## src/rtl/mem_pkg.sv

```systemverilog
// ============================================================================
// mem_pkg: shared defaults, FSM state type and request legality check. Rev 1.0
// ============================================================================
`default_nettype none

package mem_pkg;

    localparam int DEF_ADDR_WIDTH = 4;
    localparam int DEF_DATA_WIDTH = 32;
    localparam int DEF_MEM_SIZE   = 16;

    typedef enum logic [1:0] {
        IDLE    = 2'd0,
        RD_WAIT = 2'd1,
        RESP    = 2'd2
    } state_e;

    // Exactly one of wr/rd, and the word must physically exist (no aliasing).
    function automatic logic is_legal_req(input logic        wr,
                                          input logic        rd,
                                          input logic [31:0] addr,
                                          input int unsigned mem_size);
        return (wr ^ rd) && (addr < mem_size);
    endfunction

endpackage

`default_nettype wire

```

## src/rtl/mem_array.sv

```systemverilog
// ============================================================================
// mem_array: MEM_SIZE x DATA_WIDTH storage, one write port, async read. Rev 1.0
// ============================================================================
`default_nettype none

module mem_array #(
    parameter int ADDR_WIDTH = 4,
    parameter int DATA_WIDTH = 32,
    parameter int MEM_SIZE   = 16
) (
    input  logic                  clk,
    input  logic                  reset,
    input  logic                  we,
    input  logic [ADDR_WIDTH-1:0] waddr,
    input  logic [DATA_WIDTH-1:0] wdata,
    input  logic [ADDR_WIDTH-1:0] raddr,
    output logic [DATA_WIDTH-1:0] rdata
);

    logic [DATA_WIDTH-1:0] mem_q [MEM_SIZE];

    always_ff @(posedge clk or negedge reset) begin
        if (!reset) begin
            for (int i = 0; i < MEM_SIZE; i++) begin
                mem_q[i] <= '0;
            end
        end else if (we) begin
            mem_q[waddr] <= wdata;
        end
    end

    // The controller never reads out of range; the guard keeps the port defined anyway.
    assign rdata = (32'(raddr) < 32'(MEM_SIZE)) ? mem_q[raddr] : '0;

endmodule

`default_nettype wire

```

## src/rtl/mem_slave_ctrl.sv

```systemverilog
// ============================================================================
// mem_slave_ctrl: single-beat read/write memory slave with configurable read latency. Rev 1.0
// ============================================================================
`default_nettype none

module mem_slave_ctrl
    import mem_pkg::*;
#(
    parameter int ADDR_WIDTH = DEF_ADDR_WIDTH,
    parameter int DATA_WIDTH = DEF_DATA_WIDTH,
    parameter int MEM_SIZE   = DEF_MEM_SIZE,
    parameter int RD_LATENCY = 1
) (
    input  logic                  clk,
    input  logic                  reset,
    input  logic                  wr,
    input  logic                  rd,
    input  logic [ADDR_WIDTH-1:0] addr,
    input  logic [DATA_WIDTH-1:0] wdata,
    output logic [DATA_WIDTH-1:0] rdata,
    output logic                  slv_rsp,
    output logic                  err
);

    localparam int CNT_W = 2;

    state_e                state_q, state_d;
    logic [CNT_W-1:0]      cnt_q, cnt_d;
    logic [ADDR_WIDTH-1:0] raddr_q, raddr_d;
    logic [DATA_WIDTH-1:0] rdata_q, rdata_d;
    logic                  rsp_q, rsp_d;
    logic                  err_q, err_d;

    logic                  w_req;
    logic                  w_legal;
    logic                  w_mem_we;
    logic [DATA_WIDTH-1:0] w_mem_rdata;

    assign w_req   = wr | rd;
    assign w_legal = is_legal_req(wr, rd, 32'(addr), MEM_SIZE);

    mem_array #(
        .ADDR_WIDTH (ADDR_WIDTH),
        .DATA_WIDTH (DATA_WIDTH),
        .MEM_SIZE   (MEM_SIZE)
    ) u_mem_array (
        .clk   (clk),
        .reset (reset),
        .we    (w_mem_we),
        .waddr (addr),
        .wdata (wdata),
        .raddr (raddr_q),
        .rdata (w_mem_rdata)
    );

    always_ff @(posedge clk or negedge reset) begin
        if (!reset) begin
            state_q <= IDLE;
            cnt_q   <= '0;
            raddr_q <= '0;
            rdata_q <= '0;
            rsp_q   <= 1'b0;
            err_q   <= 1'b0;
        end else begin
            state_q <= state_d;
            cnt_q   <= cnt_d;
            raddr_q <= raddr_d;
            rdata_q <= rdata_d;
            rsp_q   <= rsp_d;
            err_q   <= err_d;
        end
    end

    always_comb begin
        state_d  = state_q;
        cnt_d    = cnt_q;
        raddr_d  = raddr_q;
        rdata_d  = rdata_q;
        rsp_d    = 1'b0;
        err_d    = 1'b0;
        w_mem_we = 1'b0;

        case (state_q)
            IDLE: begin
                if (w_req) begin
                    if (!w_legal) begin
                        rsp_d   = 1'b1;
                        err_d   = 1'b1;
                        state_d = RESP;
                    end else if (wr) begin
                        w_mem_we = 1'b1;
                        rsp_d    = 1'b1;
                        state_d  = RESP;
                    end else begin
                        // Counter reaches zero on the edge before data is due.
                        raddr_d = addr;
                        cnt_d   = CNT_W'(RD_LATENCY - 1);
                        state_d = RD_WAIT;
                    end
                end
            end
            RD_WAIT: begin
                if (cnt_q == '0) begin
                    rdata_d = w_mem_rdata;
                    rsp_d   = 1'b1;
                    state_d = RESP;
                end else begin
                    cnt_d = cnt_q - 1'b1;
                end
            end
            RESP: begin
                state_d = IDLE;
            end
            default: begin
                state_d = IDLE;
            end
        endcase
    end

    assign rdata   = rdata_q;
    assign slv_rsp = rsp_q;
    assign err     = err_q;

endmodule

`default_nettype wire

```

## config.mk

```make
export PLATFORM = asap7
export DESIGN_NAME = mem_slave_ctrl
export DESIGN_NICKNAME = d
export VERILOG_FILES = /design/src/rtl/mem_pkg.sv /design/src/rtl/mem_array.sv /design/src/rtl/mem_slave_ctrl.sv
export SDC_FILE = /design/constraint.sdc
export NUM_CORES = 1
export LEC_CHECK = 0
export BUFFER_PORTS_ARGS = -buffer_cell BUFx2_ASAP7_75t_R
export CORE_UTILIZATION = 55
export CORNER = BC
export DETAILED_ROUTE_END_ITERATION = 6
export PLACE_DENSITY = 0.76
export SLEW_MARGIN = 20
export SYNTH_ARGS = -nofsm -noshare
export SYNTH_HDL_FRONTEND = slang
export SYNTH_SLANG_ARGS = --single-unit
```

## constraint.sdc

```tcl
# times in ps, capacitances in fF
create_clock -name clk -period 190 [get_ports clk]
set_input_delay 38 -clock clk [delete_from_list [all_inputs] [get_ports clk]]
set_output_delay 38 -clock clk [all_outputs]
set_load 1 [all_outputs]
```

## Word level (Yosys, flattened, before mapping)

Cells that the tools add are included.

| storage, ports and cells | value |
|---|---|
| input port bits | 40 |
| flip-flop bits (word level) | 554 |

| operators by class | value |
|---|---|
| multiplexer cells | 27 |
| bitwise operators | 5 |
| equal/unequal tests | 6 |
| add/sub/neg operators | 1 |
| reduce and logical (&&, ||, !) cells | 8 |
| $lt $le $gt $ge | 3 |

Operators by type and width:

| kind | count |
|---|---|
| $bwmux 512 | 1 |
| $bmux 32 s4 | 1 |
| $demux 32 s4 | 1 |
| $mux 32 | 3 |
| $mux 2 | 8 |
| $ge 5x5->1 const B | 2 |
| $mux 1 | 10 |
| $ne 2x2->1 const B | 5 |
| $not 4->5 | 2 |
| $pmux 2 s2 | 2 |
| $lt 5x1->1 const B | 1 |
| $reduce_and 5->1 | 1 |
| $logic_not 2->1 | 2 |
| $reduce_and 2->1 | 2 |
| $reduce_and 4->1 | 1 |
| $eq 2x1->1 const B | 1 |
| $pmux 1 s2 | 1 |
| $reduce_bool 2->1 | 1 |
| $sub 2x1->2 const B | 1 |
| $logic_and 1x1->1 | 1 |
| $not 1->1 | 1 |
| $or 1x1->1 | 1 |
| $xor 1x1->1 | 1 |

## Depth between registers and ports, before layout

| depth | value |
|---|---|
| depth in word-level cells | 6 |
| gate-level depth with buffers | 7 |
| depth with buffers taken out | 5 |

## Modules after synthesis

A second synthesis with hierarchy kept.

| unflattened totals | value |
|---|---|
| cells, all modules | 2872 |
| area total of the unflattened synthesis | 415.355 sq um |

Modules (own cells, without submodules):

| module | area an instance (sq um) | instances | cells an instance |
|---|---|---|---|
| mem_array | 385.714 | 1 | 2674 |
| mem_slave_ctrl | 29.641 | 1 | 198 |

## Worst setup path after synthesis

Ideal clock, no wire load.

| path | value |
|---|---|
| path kind | flip-flop to flip-flop |
| from | register state_q[1] |
| to | register u_mem_array.mem_q[139] in the netlist's numbering |
| setup slack | -1.0 ps |
| stages on the path, launching flop included | 7 |
| library setup time | 14.6 ps |
| clock period less this slack | 191.0 ps |
| data arrival time | 176.3 ps |
| cell sequence | DFFASRHQNx1 -> AND2x4 -> AND5x2 -> AND3x1 -> BUFx6f -> BUFx3 -> AO21x2 |

| on the way | value |
|---|---|
| longest elaborated chain between the ends | 2 |

Ends and longest elaborated chain:

| what | line | RTL |
|---|---|---|
| from (decl) | mem_slave_ctrl.sv:27 | `state_e state_q, state_d;` |
| from (signal assigned) | mem_slave_ctrl.sv:65 | `state_q <= state_d;` |
| $logic_not 2->1 | mem_slave_ctrl.sv:83 | `case (state_q)` |
| $mux 1 | mem_slave_ctrl.sv:83 |  |
| to (signal, indexed assignment) | mem_array.sv:28 | `mem_q[waddr] <= wdata;` |
| to (decl) | mem_array.sv:20 | `logic [DATA_WIDTH-1:0] mem_q [MEM_SIZE];` |

Every way passes these cells.
A chain may end at the register's enable or synchronous reset.

## Worst setup path in the final report

| path | value |
|---|---|
| from | register raddr_q[2] |
| to | register rdata_q[10], in the netlist rdata[10] |

| on the way | value |
|---|---|
| longest elaborated chain between the ends | 4 |

Ends and longest elaborated chain:

| what | line | RTL |
|---|---|---|
| from (decl) | mem_slave_ctrl.sv:29 | `logic [ADDR_WIDTH-1:0] raddr_q, raddr_d;` |
| from (signal assigned) | mem_slave_ctrl.sv:67 | `raddr_q <= raddr_d;` |
| $not 4->5 (not written as such) | mem_array.sv:33 | `assign rdata = (32'(raddr) < 32'(MEM_SIZE)) ? mem_q[raddr] : '0;` |
| $bmux 32 s4 | mem_array.sv:33 |  |
| $mux 32 (not written as such) (2 in a row) | mem_array.sv:33 |  |
| to (signal assigned) | mem_slave_ctrl.sv:68 | `rdata_q <= rdata_d;` |
| to (decl) | mem_slave_ctrl.sv:30 | `logic [DATA_WIDTH-1:0] rdata_q, rdata_d;` |

Every way passes these cells. The select of a mux whose other input is x is not followed.

==> flow_metrics.py <==
metrics = {
    "run_status": {
        "run_status": "finished with violations",
        "violations": "negative setup slack",
    },
    "critical_path": {
        "reg2reg_depth": 6,
        "crit_required_ps": 259,
        "crit_type": "reg2reg",
        "slowest_delay_ps": 45,
        "worstReg2RegStart": "raddr_q[2]",
        "cp_top_family": "compound AO/OA/AOI/OAI gates",
        "cp_num_cells": 6,
        "path_buf_inv": 2,
        "cp-start-kind": "flop",
        "crit_chain": "INVx1 -> NOR2x1 -> BUFx10 -> OA211x2 -> OR4x1 -> OA222x2",
        "slowest_stage": "DFFASRHQNx1",
        "startpoint": "raddr_q[2]",
        "path_max_fanout": 35,
        "cp_data_arrival_time_ps": 295,
        "end_kind": "flop",
    },
    "clock_network": {
        "h-tree-depth": 1,
        "clockBufferDepth": 3,
        "clk_latency_ps": 81,
        "cts-root-buf": "BUFx8",
        "cts_buffers": 30,
        "cts_tree": "done",
        "path_clk_slew_ps": 20,
        "cts.sinks": 554,
    },
    "yosys": {
        "synth_comb_area_leader": "compound AO/OA/AOI/OAI gates",
        "yosysTopAreaCellShare_pct": 50.85,
        "synth.largest_area_cell": "DFFASRHQNx1",
        "synth-adder-area-share_pct": 0,
        "synth-simple-area-share_pct": 19.08,
        "synth_compound_area_share_pct": 20.58,
        "synth.distinct_cells": 25,
        "yosys_warnings": 1,
        "syn_inst": 2774,
        "yosysSeqAreaShare_pct": 50.85,
        "synth-seq-cells": 554,
        "netlist_area_sq_um": 413.0,
        "synth-xor-area-share_pct": 0,
        "async_flop_share_pct": 100.0,
        "synth_commonest_cells": "554 x DFFASRHQNx1, 516 x NOR2x1, 302 x INVx1",
        "syn_area_per_cell_sq_um": 0.1489,
        "synth_area_leaders": "DFFASRHQNx1 51%, NOR2x1 11%, OA211x2 7.2%",
        "yosysMostFrequentCell": "DFFASRHQNx1",
        "synthFlopType": "DFFASRHQNx1",
    },
    "run": {
        "max-cap-violations": 0,
    },
    "floorplan": {
        "row_count": 101,
        "die_w_um": 29.40,
        "start_util_pct": 55.43,
        "dieArea_sq_um": 864.5,
        "core-area_sq_um": 745.1,
        "num_io_pins": 74,
        "die_h_um": 29.40,
    },
    "sta": {
        "max_freq_mhz": 4433,
        "period_minus_slack_ps": 225.6,
        "finalHoldViolCount": 0,
        "timing.final.ws_setup_ps": -35.60,
        "finalMaxSlewViolations": 0,
        "hold_slack_ps": 2.249,
        "clock_skew_ps": 11.12,
        "tightest_slew_ps": 181.3,
        "setup_violations": 515,
        "rsz0062_at_grt": "yes",
        "min_period_over_period_pct": 118.7,
        "relSlewSlack_pct": 43.33,
    },
    "drt": {
        "drt_first_pass_iters": 4,
        "antenna_left": 0,
        "drtIter0Drc": 1043,
        "wire_per_inst_um": 2.871,
        "drt-total-wl_mm": 11.29,
        "wl_m2_mm": 3.280,
        "m4WireLength_mm": 2.005,
        "vias": 31077,
        "via_per_inst": 7.902,
        "route.detailed.drc": 0,
        "wl_m3_mm": 5.672,
    },
    "pwr": {
        "powerDensity_mw_per_mm2": 45040,
        "peakVddDrop_mv": 29.02,
        "power.leakage_uw": 0.3098,
    },
    "finish": {
        "num-fill-cells": 3144,
        "drive_gt1_share_pct": 36.03,
        "fin_util_pct": 69.44,
        "final_net_count": 3696,
        "n_antenna_cell": 0,
        "fin_area_sq_um": 517.4,
        "areaGrowthSynthToFinish_pct": 25.27,
    },
    "hold_path": {
        "holdPathStages": 3,
        "min_from": "wdata[24]",
        "hold_class": "in2reg",
    },
    "placement": {
        "gp_congestion": 0.5968,
        "io_buffers": 73,
        "dpl_cell_area_sq_um": 448.9,
        "place_ws_ps": -18.98,
        "dpl.hpwl_mm": 6.144,
    },
    "global_routing": {
        "grt_pass1_wl_mm": 15.29,
        "grt_overflow": 0,
        "grt_start_max_net_pins": 54,
        "first_global_vias": 26167,
        "grtUsageTotal_pct": 13.95,
    },
}
==> cell type report <==
| class | instances | area [sq um] | share of cell area, % |
|---|---|---|---|
| flip-flops and latches | 554 | 210.0 | 40.59 |
| multi-input cells | 1687 | 175.2 | 33.85 |
| repair buffers | 527 | 74.29 | 14.36 |
| tie cells | 554 | 24.23 | 4.684 |
| inverters | 302 | 13.21 | 2.553 |
| clock buffers | 40 | 10.99 | 2.125 |
| well taps | 253 | 7.377 | 1.426 |
| clock inverters | 16 | 2.129 | 0.4114 |
==> sequential cells by signal, indices dropped and copies added (netlist names) <==
register / count
rdata: 32
cnt_q: 2
u_mem_array.mem_q: 512
raddr_q: 4
state_q: 2
slv_rsp: 1
err: 1
==> worst register-to-register path, delay by kind of cell (launching register included) <==
family / cells / stage delay (ps)
buffers and inverters: 2 / 40
DFF: 1 / 45
AOI/OAI and AO/OA: 2 / 84
and+or+nand+nor: 2 / 45
==> timing repair <==
item,in CTS,in global routing
pin swaps,28,83
setup endpoints to repair,545,560
endpoints found under the hold margin,551,3
resized for setup,234,289
setup buffers,26,45
gates cloned,47,51
hold buffers,94,1
==> cell families (layout without fill, tap and decap cells) <==
kind of cell           Yosys count  after routing
other                            1            554
flip-flops                     554            554
AO/OA/AOI/OAI                  808            808
AND/OR/NAND/NOR                873            879
buffers and inverters          538            885
==> cell usage in the layout (no fill, tap or decap), types with 7 or more instances in the layout <==
cell	count
AND2x4	7
AND3x4	14
AO21x1	245
AO21x2	271
BUFx12f	119
BUFx16f	34
BUFx2	171
BUFx3	88
BUFx4	10
BUFx4f	10
BUFx6f	120
BUFx8	10
DFFASRHQNx1	554
INVx1	302
INVx4	9
NAND2x1	256
NAND2x2	8
NOR2x1	373
NOR2x2	144
OA211x2	256
OA222x2	32
OR4x1	64
TIEHIx1	554
==> per-stage QoR <==
stage / TNS, ps / cells / total power (uW)
finish: -7075 / 3933 / 23300
CTS: -4168 / 3842 / 21760
global route: -8726 / 3933 / 23800
detailed placement: -3643 / 3619 / 18070
global placement: -2906 / 3619 / 17930
floorplan: -235.4 / 3327 / 16530
==> power by group <==
group	switching, uW	internal (uW)
logic	4390	6300
clock network	1660	1690
registers	1840	7420
total	7880	15400
==> path summary, 6_finish.rpt <==
path	endpoint	slack, ps
min in group asynchronous	u_mem_array.mem_q[235]	5
setup reg to reg	rdata[10]	-36
hold / removal	u_mem_array.mem_q[504]	2
setup / recovery	rdata[10]	-36
hold reg to reg	u_mem_array.mem_q[19]	51
max in group asynchronous	u_mem_array.mem_q[60]	110
==> routing by layer <==
metal | GRT usage, % | vias to the layer above | share of wire, %
M7 | 0 | - | 0
M6 | 0 | 0 | 0.14
M5 | 1.672 | 17 | 2.8
M4 | 3.293 | 295 | 18
M3 | 28.97 | 3228 | 50
M2 | 34.60 | 17198 | 29
M1 | - | 10339 | -
No activity file was read; power rests on OpenSTA's default activity.
